<file path="config.mk">
export PLATFORM = asap7
export DESIGN_NAME = pipelined_segmented_adder_flat
export DESIGN_NICKNAME = d
export VERILOG_FILES = /design/src/rtl/pipelined_segmented_adder_pkg.sv /design/src/rtl/pipelined_segmented_adder_if.sv /design/src/rtl/pipelined_segmented_adder_segment_stage.sv /design/src/rtl/pipelined_segmented_adder.sv /design/src/flat_wrapper.sv
export SDC_FILE = /design/constraint.sdc
export NUM_CORES = 1
export LEC_CHECK = 0
export BUFFER_PORTS_ARGS = -buffer_cell BUFx2_ASAP7_75t_R
export CAP_MARGIN = 20
export CORE_MARGIN = 1
export CORE_UTILIZATION = 45
export CORNER = BC
export DETAILED_ROUTE_END_ITERATION = 12
export GPL_TIMING_DRIVEN = 0
export PLACE_DENSITY = 0.67
export SYNTH_ARGS = -nofsm -noshare
export SYNTH_HDL_FRONTEND = slang
export SYNTH_SLANG_ARGS = --single-unit
</file>
<file path="constraint.sdc">
# times in ps, capacitances in fF
create_clock -name clk -period 255 [get_ports clk]
set_input_delay 51 -clock clk [delete_from_list [all_inputs] [get_ports clk]]
set_output_delay 51 -clock clk [all_outputs]
set_load 10 [all_outputs]
</file>
<file path="src/rtl/pipelined_segmented_adder_pkg.sv">
// Shared definitions for pipelined_segmented_adder.
//   - default widths
//   - ceil_div / num_stages / last_seg_width derivations
//   - params_ok legality check used at elaboration time
// Optional feature macro: PIPELINED_ADDER_SIGN_EXT_EN (see pipelined_segmented_adder.sv).
package pipelined_segmented_adder_pkg;

    localparam int unsigned DEF_A_WIDTH   = 63;
    localparam int unsigned DEF_B_WIDTH   = 59;
    localparam int unsigned DEF_SEG_WIDTH = 16;

    // Guarded against a zero divisor so an illegal SEG_WIDTH reaches the
    // legality check instead of dying in a division.
    function automatic int unsigned ceil_div(input int unsigned num, input int unsigned den);
        if (den == 0) return 1;
        return (num + den - 1) / den;
    endfunction

    function automatic int unsigned num_stages(input int unsigned a_w, input int unsigned seg_w);
        return ceil_div(a_w, seg_w);
    endfunction

    function automatic int unsigned last_seg_width(input int unsigned a_w, input int unsigned seg_w);
        return a_w - (num_stages(a_w, seg_w) - 1) * seg_w;
    endfunction

    function automatic bit params_ok(input int unsigned a_w, input int unsigned b_w,
                                     input int unsigned seg_w);
        return (b_w >= 1) && (b_w <= a_w) && (seg_w >= 1) && (seg_w <= a_w);
    endfunction

endpackage

</file>
<file path="src/rtl/pipelined_segmented_adder_if.sv">
// Operand/result handshake bundle for pipelined_segmented_adder.
//   in_valid/in_ready/A/B/cin : operand transfer (producer -> adder)
//   out_valid/out_ready/Sum   : result transfer (adder -> consumer)
// master = producer/consumer side, slave = adder side.
interface pipelined_segmented_adder_if #(
    parameter int unsigned A_WIDTH = pipelined_segmented_adder_pkg::DEF_A_WIDTH,
    parameter int unsigned B_WIDTH = pipelined_segmented_adder_pkg::DEF_B_WIDTH
);
    logic               in_valid;
    logic               in_ready;
    logic [A_WIDTH-1:0] A;
    logic [B_WIDTH-1:0] B;
    logic               cin;
    logic               out_valid;
    logic               out_ready;
    logic [A_WIDTH:0]   Sum;

    modport master (
        output in_valid, A, B, cin, out_ready,
        input  in_ready, out_valid, Sum
    );

    modport slave (
        input  in_valid, A, B, cin, out_ready,
        output in_ready, out_valid, Sum
    );
endinterface

</file>
<file path="src/rtl/pipelined_segmented_adder_segment_stage.sv">
// One carry-chain segment of pipelined_segmented_adder.
//   clk, rst     : clock, synchronous active-high reset
//   en           : global advance; all registers hold when low
//   in_valid     : valid bit travelling with this segment's operands
//   a, b, cin    : segment operands and incoming carry
//   sum, cout    : registered segment sum and carry-out
//   out_valid    : registered valid bit
module adder_segment_stage #(
    parameter int unsigned SEG_W = 16
) (
    input  logic             clk,
    input  logic             rst,
    input  logic             en,
    input  logic             in_valid,
    input  logic [SEG_W-1:0] a,
    input  logic [SEG_W-1:0] b,
    input  logic             cin,
    output logic [SEG_W-1:0] sum,
    output logic             cout,
    output logic             out_valid
);
    always_ff @(posedge clk) begin
        if (rst) begin
            sum       <= '0;
            cout      <= 1'b0;
            out_valid <= 1'b0;
        end else if (en) begin
            {cout, sum} <= {1'b0, a} + {1'b0, b} + (SEG_W + 1)'(cin);
            out_valid   <= in_valid;
        end
    end
endmodule

</file>
<file path="src/rtl/pipelined_segmented_adder.sv">
// Pipelined A_WIDTH + B_WIDTH adder, one SEG_WIDTH-bit carry segment per stage.
//   clk, rst : clock, synchronous active-high reset
//   bus      : pipelined_segmented_adder_if.slave
//              in_valid/in_ready/A/B/cin in, out_valid/out_ready/Sum out
// Sum = A + ext(B) + cin, (A_WIDTH+1) bits, latency NUM_STAGES without stalls.
// Optional macro PIPELINED_ADDER_SIGN_EXT_EN: B sign-extended, A signed, Sum MSB
// is the sign of the signed result rather than the raw carry-out.
module pipelined_segmented_adder
    import pipelined_segmented_adder_pkg::*;
#(
    parameter int unsigned A_WIDTH   = DEF_A_WIDTH,
    parameter int unsigned B_WIDTH   = DEF_B_WIDTH,
    parameter int unsigned SEG_WIDTH = DEF_SEG_WIDTH
) (
    input  logic                        clk,
    input  logic                        rst,
    pipelined_segmented_adder_if.slave  bus
);
    localparam int unsigned NUM_STAGES = num_stages(A_WIDTH, SEG_WIDTH);
    localparam int unsigned LAST_W     = last_seg_width(A_WIDTH, SEG_WIDTH);
    localparam int unsigned LAST_LO    = (NUM_STAGES - 1) * SEG_WIDTH;

    if (!params_ok(A_WIDTH, B_WIDTH, SEG_WIDTH)) begin : g_bad_params
        $error("pipelined_segmented_adder: illegal A_WIDTH/B_WIDTH/SEG_WIDTH");
    end

    logic                 advance;
    logic [A_WIDTH-1:0]   ext_a;
    logic [A_WIDTH-1:0]   ext_b;

    // Per-stage views: op_* are the operand words presented to stage k,
    // lo_in the already-finished lower sum bits presented alongside them.
    logic [A_WIDTH-1:0]   op_a  [NUM_STAGES];
    logic [A_WIDTH-1:0]   op_b  [NUM_STAGES];
    logic [A_WIDTH-1:0]   lo_in [NUM_STAGES];
    logic                 c_in  [NUM_STAGES];
    logic                 v_in  [NUM_STAGES];

    // Skew/deskew registers, captured alongside each stage's own registers.
    logic [A_WIDTH-1:0]   a_q   [NUM_STAGES];
    logic [A_WIDTH-1:0]   b_q   [NUM_STAGES];
    logic [A_WIDTH-1:0]   lo_q  [NUM_STAGES];

    logic [SEG_WIDTH-1:0] seg_sum [NUM_STAGES];
    logic                 carry   [NUM_STAGES];
    logic                 vld     [NUM_STAGES];

    logic [A_WIDTH-1:0]   sum_body;
    logic                 sum_msb;

    assign ext_a = bus.A;
`ifdef PIPELINED_ADDER_SIGN_EXT_EN
    assign ext_b = A_WIDTH'(signed'(bus.B));
`else
    assign ext_b = A_WIDTH'(bus.B);
`endif

    assign advance      = !vld[NUM_STAGES-1] || bus.out_ready;
    assign bus.in_ready = advance;

    always_comb begin
        op_a[0]  = ext_a;
        op_b[0]  = ext_b;
        lo_in[0] = '0;
        c_in[0]  = bus.cin;
        v_in[0]  = bus.in_valid;
        for (int unsigned k = 1; k < NUM_STAGES; k++) begin
            op_a[k]  = a_q[k-1];
            op_b[k]  = b_q[k-1];
            lo_in[k] = lo_q[k-1] | (A_WIDTH'(seg_sum[k-1]) << ((k - 1) * SEG_WIDTH));
            c_in[k]  = carry[k-1];
            v_in[k]  = vld[k-1];
        end
    end

    always_ff @(posedge clk) begin
        if (rst) begin
            for (int unsigned k = 0; k < NUM_STAGES; k++) begin
                a_q[k]  <= '0;
                b_q[k]  <= '0;
                lo_q[k] <= '0;
            end
        end else if (advance) begin
            for (int unsigned k = 0; k < NUM_STAGES; k++) begin
                a_q[k]  <= op_a[k];
                b_q[k]  <= op_b[k];
                lo_q[k] <= lo_in[k];
            end
        end
    end

    for (genvar k = 0; k < NUM_STAGES; k++) begin : g_stage
        localparam int unsigned W  = (k == NUM_STAGES - 1) ? LAST_W : SEG_WIDTH;
        localparam int unsigned LO = k * SEG_WIDTH;
        logic [W-1:0] s;

        adder_segment_stage #(.SEG_W(W)) u_seg (
            .clk       (clk),
            .rst       (rst),
            .en        (advance),
            .in_valid  (v_in[k]),
            .a         (op_a[k][LO +: W]),
            .b         (op_b[k][LO +: W]),
            .cin       (c_in[k]),
            .sum       (s),
            .cout      (carry[k]),
            .out_valid (vld[k])
        );

        assign seg_sum[k] = SEG_WIDTH'(s);
    end

    assign sum_body = lo_q[NUM_STAGES-1] | (A_WIDTH'(seg_sum[NUM_STAGES-1]) << LAST_LO);

`ifdef PIPELINED_ADDER_SIGN_EXT_EN
    // Sign of the (A_WIDTH+1)-bit signed sum: the operand MSBs travel in the
    // last skew registers, so it is their xor with the final carry.
    assign sum_msb = a_q[NUM_STAGES-1][A_WIDTH-1] ^ b_q[NUM_STAGES-1][A_WIDTH-1]
                   ^ carry[NUM_STAGES-1];
`else
    assign sum_msb = carry[NUM_STAGES-1];
`endif

    assign bus.Sum       = {sum_msb, sum_body};
    assign bus.out_valid = vld[NUM_STAGES-1];
endmodule
</file>
<file path="src/flat_wrapper.sv">
// flat-port wrapper written by rule: the top's interface ports become plain ports
module pipelined_segmented_adder_flat import pipelined_segmented_adder_pkg::*;
#(
    parameter int unsigned A_WIDTH   = DEF_A_WIDTH,
    parameter int unsigned B_WIDTH   = DEF_B_WIDTH,
    parameter int unsigned SEG_WIDTH = DEF_SEG_WIDTH
)
  (clk, rst, bus_in_valid, bus_A, bus_B, bus_cin, bus_out_ready, bus_in_ready, bus_out_valid, bus_Sum);
  pipelined_segmented_adder_if #(.A_WIDTH(A_WIDTH), .B_WIDTH(B_WIDTH)) bus_i ();
  input  logic clk;
  input  logic rst;
  input wire logic [$bits(bus_i.in_valid)-1:0] bus_in_valid;
  input wire logic [$bits(bus_i.A)-1:0] bus_A;
  input wire logic [$bits(bus_i.B)-1:0] bus_B;
  input wire logic [$bits(bus_i.cin)-1:0] bus_cin;
  input wire logic [$bits(bus_i.out_ready)-1:0] bus_out_ready;
  output wire logic [$bits(bus_i.in_ready)-1:0] bus_in_ready;
  output wire logic [$bits(bus_i.out_valid)-1:0] bus_out_valid;
  output wire logic [$bits(bus_i.Sum)-1:0] bus_Sum;
  assign bus_i.in_valid = bus_in_valid;
  assign bus_i.A = bus_A;
  assign bus_i.B = bus_B;
  assign bus_i.cin = bus_cin;
  assign bus_i.out_ready = bus_out_ready;
  assign bus_in_ready = bus_i.in_ready;
  assign bus_out_valid = bus_i.out_valid;
  assign bus_Sum = bus_i.Sum;
  pipelined_segmented_adder #(.A_WIDTH(A_WIDTH), .B_WIDTH(B_WIDTH), .SEG_WIDTH(SEG_WIDTH)) u_core (.clk(clk), .rst(rst), .bus(bus_i));
endmodule
</file>
==> run metrics, run 1 <==
Peak VDD IR=6.87 mV; Core ar.=about 530 sq um; placed cell area=around 260 sq um; most frequent cells in the layout=341 x DFFHQNx1, 335 x BUFx2, 319 x OA211x2, 280 x NAND2x1, 210 x INVx1; row cnt=85; fmax=approximately 4000 MHz; Post-Syn Instances=between 1,500 and 2,000; Max Cap Viol=0; TritonCTS clock tree=done; clock buffer depth=3; clock root buffer=BUFx8; Seq/Total Area, Yosys=41.4%; Setup WS pre-CTS=-16.1 ps; CTS clk-pin slew, worst paths=between 10 and 15 ps; final worst setup slack=between 5 and 6 ps; Max Transition Viols Final=0; cts bufs inserted=19; M2 global-route usage=between 20 and 30%; syn nets=1,903; Fin. Hold Viols=0; Finished Core Util=between 50% and 60%; Ys Warns=1; M3 GRT Util=20.7%; Initial DRC Count=~380; Critical Path Slowest Stage Cell=DFFHQNx1; Setup crit start kind=flop; GR Overflow Total=0; minimum clock period=~250 ps; Vias=roughly 17,000; first-pass GRT wire length=~8000 microns; ANT nets after route=0; post-DP HPWL=4330 microns; post-synthesis cell type count=37; result of the run=finished, final reports clean; Initial Util=around 45%; # fillers=2,702; DRC errors left=0; synthesis-to-finish area growth=12.4%; Final period util=a little over nine tenths; clock skew=7.67 ps; Hold Path Class=primary input to flop; CP cell instances=INVx2, FAx1, INVx1, FAx1, MAJx2, OR4x1, AOI211x1, OR3x2, XOR2x2, AO22x1; crit-path most repeated cell=FAx1; Final setup viols=0; Worst Setup End Kind=flop; max_slew headroom=roughly four fifths; Leakage=between 150 and 200 nW; H-tree Lvls=1; number of global-route vias before repair=14,800; Die W=around 25 microns; Tot GR Track Use=around a tenth; GR Layer Usage M4=2.33%; Die Y=between 20 and 30 microns; post-route cell area=roughly 270 sq um; IO Port Bufs=approximately 190; gpl congestion=0.600; Hold WS=3.34 ps; # placed instances=2,129; #FFs+latches synth=roughly 340; RSZ-0062 raised after global routing=yes; NumNets Final=~2,200; commonest non-fill, non-tap cell in the layout=DFFHQNx1; most common flop cell mapped by yosys=DFFHQNx1; clk sink count=approximately 340; Buf/Inv on CP=2; Routed WL=5530 microns; largest net degree at the start of global routing=26; Power Dens Cells=between 15,000 and 20,000 nW/um^2; synthesized area=~240 sq um; CP arrival=308 ps; largest delay contributor family on the critical path=adder cells; worst slew pin tran=59.0 ps; non-filler cells, final=2,199; Pre-antenna DRT Iters=5; Clk Latency, worst-skew pair=between 60 and 70 ps; WP data required=roughly 310 ps; global route hottest layer=M2; share of cells above drive strength 1=between 50% and 60%; via/cell ratio=approximately 7.5; routed len/inst=roughly 2.5 microns; Critical Path Max Stage Delay=just under 40 ps; IO Count=~190; Die ar.=approximately 630 sq um; Syn Area/Cell=0.136 sq um; Max FO, Critical Path=4; CP Class=flop to flop; ANT cells=0; asr flop ratio synth=0%
[flip-flops by register name (all words and copies together), names as in the netlist]
name,flops
u_core.lo_q,96
u_core.g_stage.u_seg.out_valid,4
u_core.a_q,93
u_core.g_stage.u_seg.cout,4
u_core.b_q,81
u_core.g_stage.u_seg.sum,63
[cells in the mapped netlist, types with 11 or more instances]
master    count  share of area (%)
DFFHQNx1    341                 41
OA211x2     319                 16
NAND2x1     280                 10
INVx1       215                3.9
BUFx2       118                3.6
OR2x2        86                3.1
AND2x2       46                1.7
XNOR2x2      46                3.1
XOR2x2       46                3.1
MAJx2        43                2.4
AO21x1       27               0.98
OA21x2       23               0.98
AND3x1       13               0.47
AOI21x1      13               0.63
OR3x1        13               0.47
NOR2x1       12               0.44
OR4x1        11               0.47
[cell families (layout without fill, tap and decap cells)]
kind of cell / count (synthesis) / in the layout / share of synthesized area (%)
AOI/OAI and AO/OA: 456 / 456 / 23.1
xor gates and xnor gates: 100 / 100 / 6.73
adders and majority gates: 51 / 51 / 3.03
buffers and inverters: 341 / 602 / 7.89
DFF: 341 / 341 / 41.4
and+or+nand+nor: 479 / 479 / 17.8
[report_power, final]
group | total (W) | switching, W | leakage, nW | internal (W)
Sequential | 0.00229 | 0.0000985 | 55.2 | 0.00219
Combinational | 0.000862 | 0.000418 | 124 | 0.000444
Clock | 0.00150 | 0.000711 | 7.30 | 0.000790
Total | 0.00466 | 0.00123 | 186 | 0.00343
[through the flow]
step	total power, W	TNS (ps)
detailed placement	0.00320	-68.1
floorplan	0.00304	0
CTS	0.00466	-0.353
global placement	0.00320	-67.2
finish	0.00466	0
global route	0.00476	-11.7
[per-layer routing]
layer / vias to the layer above / routed length, microns
M7: - / 0
M6: 0 / 0
M5: 2 / 147
M4: 143 / 477
M3: 923 / 2610
M2: 9077 / 2290
M1: 6419 / -
[worst register-to-register path, stage by stage, from the launching register on]
cell and delay [ps]:
DFFHQNx1 39, INVx2 9, FAx1 21, INVx1 15
FAx1 27, MAJx2 24, OR4x1 19, AOI211x1 14
OR3x2 31, XOR2x2 26, AO22x1 16
[path summary, 6_finish.rpt]
path	start	endpoint	slack, ps	cells after the start
hold / removal	rst	u_core.g_stage[3].u_seg.out_valid	3	2
setup reg to reg	u_core.a_q[0][16]	u_core.g_stage[1].u_seg.sum[12]	6	10
hold reg to reg	u_core.g_stage[2].u_seg.sum[4]	u_core.g_stage[2].u_seg.sum[4]	37	1
setup / recovery	u_core.a_q[0][16]	u_core.g_stage[1].u_seg.sum[12]	6	10
[final cells by class]
type | instances | area, sq um | share of cell area [%]
clock inverter | 4 | 0.569 | 0.211
tap | 170 | 4.96 | 1.84
clock buffer | 29 | 7.20 | 2.67
buffer | 125 | 9.54 | 3.53
sequential | 341 | 99.4 | 36.8
multi-input combinational | 1086 | 122 | 45.1
timing repair buffer | 229 | 16.9 | 6.27
inverter | 215 | 9.48 | 3.51
[what timing repair did]
action | in CTS | in global routing
hold buffers | 16 | 9
setup buffers | 7 | 6
hold endpoints to repair | 16 | 9
setup endpoints to repair | 7 | 7
pin swaps | 10 | 10
gates resized for setup | 10 | 2
No activity file was read; power rests on OpenSTA's default activity.
==> inputs of run 2 (changes only) <==
--- a/config.mk
+++ b/config.mk
@@ -15,4 +15,6 @@
 export PLACE_DENSITY = 0.67
 export SYNTH_ARGS = -nofsm -noshare
 export SYNTH_HDL_FRONTEND = slang
+export SYNTH_HIERARCHICAL = 1
+export SYNTH_MINIMUM_KEEP_SIZE = 0
 export SYNTH_SLANG_ARGS = --single-unit
==> run 2 against run 1 <==
  * Global-route usage down 0.21 points
  * Wire length up 3.6%
  * Sequential cell count unchanged
  * Sequential share of layout area down 1.8 points
  * Combinational power up 16%
  * Final cell count up 11%
  * Core utilization down 0.13 points
  * Non-clock buffer count down 13
  * Critical path depth unchanged
  * Critical path type unchanged
  * Critical endpoint is now u_core/g_stage[2].u_seg/cout
==> run metrics, run 2 <==
result of the run=finished, final reports clean; Leakage=194 nW (+4.1%); Biggest register=u_core/lo_q; number of global-route vias before repair=16,700 (+13%); Max Transition Viols Final=0 (unchanged); post-synthesis cell type count=40 (+8.1%); max_slew headroom=74.3% (-7.3 points); via/cell ratio=7.58 (+0.64%); Max FO, Critical Path=4 (unchanged); Hold Path Class=primary input to flop; CP Class=flop to flop; HP Start=bus_B[19]; Hold Crit Endpoint=u_core/b_q[0][19]; list of most frequent post-synthesis cells=368 x INVx1, 341 x DFFHQNx1, 334 x OA211x2; share of cells above drive strength 1=45.6% (-5.3 points); Vias=18,500 (+12%); synth top area cells=DFFHQNx1 39%, OA211x2 15%, AO21x1 11%; CP arrival=306 ps (-2 ps); Setup WS pre-CTS=-24.8 ps (-8.72 ps); RSZ-0062 raised after global routing=no; IO Port Bufs=192 (+0.52%); Post-Syn Instances=2,018 (+14%); Clock power frac=33.5% (+1.3 points); ANT nets after route=0 (unchanged); worst slew pin tran=82.3 ps (+23.3 ps); Reg power frac=45.9% (-3.3 points); commonest non-fill, non-tap cell in the layout=INVx1; Core ar.=558 sq um (+5.5%); clk sink count=341 (unchanged); Initial Util=45.6% (+0.29 points); register area=99.4 sq um (unchanged); R2R cell count=10 (unchanged); Fin. Hold Viols=0 (unchanged); worst hold path stage count=3 (+1); wire length on M2=2400 microns (+4.9%); Peak VDD IR=6.17 mV (-10%); WP data required=315 ps (+2 ps); gpl congestion=0.590 (-1.8%); clock root buffer=BUFx8; ANT cells=0 (unchanged); RR Endpoint=u_core/g_stage[2].u_seg/cout; NumNets Final=2,387 (+11%); fraction of power consumed by combinational cells=20.6% (+2.1 points); Die W=25.8 microns (+2.8%); # fillers=2,938 (+8.7%); synthesized area=255 sq um (+6.1%); GR Overflow Total=0 (unchanged); clock skew=6.86 ps (-0.816 ps); Worst Setup End Kind=flop; #FFs+latches synth=341 (unchanged); row cnt=87 (+2.4%); Routed WL=5730 microns (+3.6%); Die Y=25.8 microns (+2.8%); H-tree Lvls=1 (unchanged); Largest register FFs=96 (unchanged); largest net degree at the start of global routing=26 (unchanged); most frequent cells in the layout=367 x INVx1, 341 x DFFHQNx1, 334 x OA211x2, 325 x AO21x1, 266 x BUFx2; Worst R2R Start=u_core/b_q[0][91]; count leader, synth=INVx1; first-pass GRT wire length=8730 microns (+6.1%); Initial DRC Count=534 (+39%); Seq/Total Area, Yosys=39.0% (-2.4 points); Finished Core Util=50.9% (-0.13 points); Net Switching=0.00125 W (+1.5%); cts bufs inserted=19 (unchanged); DRC errors left=0 (unchanged); clock buffer depth=3 (unchanged); Synth area leader=DFFHQNx1; most common flop cell mapped by yosys=DFFHQNx1; Tot GR Track Use=10.1% (-0.21 points); fraction of power spent switching nets=25.7% (-0.67 points); Setup crit start kind=flop; WL M4=425 microns (-11%); Yosys top cell area share=39.0% (-2.4 points); Die ar.=665 sq um (+5.6%); minimum clock period=246 ps (-3.94 ps); IO Count=193 (unchanged); Final period util=96.3% (-1.5 points); fmax=4070 MHz (+1.6%); asr flop ratio synth=0% (unchanged); routed len/inst=2.35 microns (-6.5%); Final setup viols=0 (unchanged); reg2reg setup slack=9 ps (+4 ps); Syn Area/Cell=0.126 sq um (-7.0%); synthesis-to-finish area growth=11.5%; Pre-antenna DRT Iters=4 (-1); largest registers=u_core/lo_q: 96 flops, u_core/a_q: 93 flops, u_core/b_q: 81 flops; WL M3=2730 microns (+4.4%); final worst setup slack=9.45 ps (+3.94 ps); post-DP HPWL=4440 microns (+2.6%); TritonCTS clock tree=done; Ys Warns=37 (+36); CTS clk-pin slew, worst paths=16 ps (+2 ps); Int Power=0.00360 W (+5.1%); Max Cap Viol=0 (unchanged); Multi-input gate area=128 sq um (+4.9%); Power Dens Cells=17,100 nW/um^2 (-1.0%); Clk Latency, worst-skew pair=69 ps (about the same)
[run 2: cell count changes after synthesis, moves of 23 or more]
cell	before	now
BUFx3	4	61
BUFx2	118	72
OR2x2	86	35
AND2x2	46	106
AOI211x1	9	32
AO21x1	27	325
NAND2x1	280	38
INVx1	215	368
XNOR2x2	46	15
[run 2: power groups by stage]
| stage | Combinational, W | Clock [W] | Sequential (W) |
|---|---|---|---|
| after CTS | 0.000996 | 0.00163 | 0.00223 |
| final | 0.000998 | 0.00162 | 0.00223 |
| after floorplan | 0.000828 | 0 | 0.00228 |
| after global placement | 0.000984 | 0 | 0.00229 |
| after global routing | 0.00104 | 0.00169 | 0.00223 |
| after detailed placement | 0.000991 | 0 | 0.00229 |
[run 2: layer usage]
metal / share of wire (%) / up-vias / track usage (%)
M1: - / 7314 / -
M2: 42 / 10100 / 24.8
M3: 48 / 938 / 20.3
M4: 7.4 / 163 / 1.69
M5: 3.0 / 0 / 1.98
M6: 0 / 0 / 0
M7: 0 / - / 0
[run 2: how the worst max path moves through the flow]
stage                                      start                              to  slack, ps  cells past startpoint
6_report                       u_core/b_q[0][91]    u_core/g_stage[2].u_seg/cout          9                     10
5_1_grt                        u_core/b_q[0][91]    u_core/g_stage[2].u_seg/cout          2                     10
4_1_cts        u_core/g_stage[3].u_seg/out_valid                    bus_in_ready          2                      5
3_5_place_dp                       bus_out_ready  u_core/g_stage[2].u_seg/sum[4]        -25                      9
3_3_place_gp                       bus_out_ready  u_core/g_stage[2].u_seg/sum[3]        -25                      9
2_1_floorplan  u_core/g_stage[3].u_seg/out_valid  u_core/g_stage[0].u_seg/sum[3]          3                      9
[run 2: cell families after synthesis]
family	synth area share [%]
AOI/OAI and AO/OA	31.8
xor gates and xnor gates	5.43
adders and majority gates	3.27
buffers and inverters	10.8
DFF	39.0
other	0.0172
and+or+nand+nor	9.71
[run 2: layout make-up]
type | instances | area share [%]
multi-input combinational | 1168 | 45.0
buffer | 139 | 4.05
sequential | 341 | 35.0
tie | 12 | 0.185
timing repair buffer | 202 | 5.30
tap | 174 | 1.79
clock buffer | 32 | 2.95
inverter | 369 | 5.70
[run 2: repair_timing]
item                       4_1_cts  5_1_grt
hold endpoints to repair         0        1
gates cloned                     1        0
setup endpoints to repair       31        1
hold buffers                     0        1
setup buffers                    3        5
resized for setup                8        0
pin swaps                        1        1
[run 2: stage by stage]
stage / power (W) / TNS, ps / hold slack, ps / area (sq um) / std cells
2_1_floorplan: 0.00311 / 0 / 44.1 / 255 / 2029
3_3_place_gp: 0.00327 / -543 / 43.9 / 274 / 2395
3_5_place_dp: 0.00328 / -563 / 44.1 / 274 / 2395
4_1_cts: 0.00486 / 0 / 3.25 / 283 / 2431
5_1_grt: 0.00496 / 0 / 11.1 / 284 / 2437
6_report: 0.00485 / 0 / 14.3 / 284 / 2437
[run 2: worst max-delay path, cell delays in order, from the launching register on]
cell and delay (ps):
DFFHQNx1 36, INVx1 13, FAx1 20, INVx1 17, FAx1 26, INVx1 12, MAJx2 22, AO21x1 22
AO21x1 27, OA211x2 26, OA21x2 17
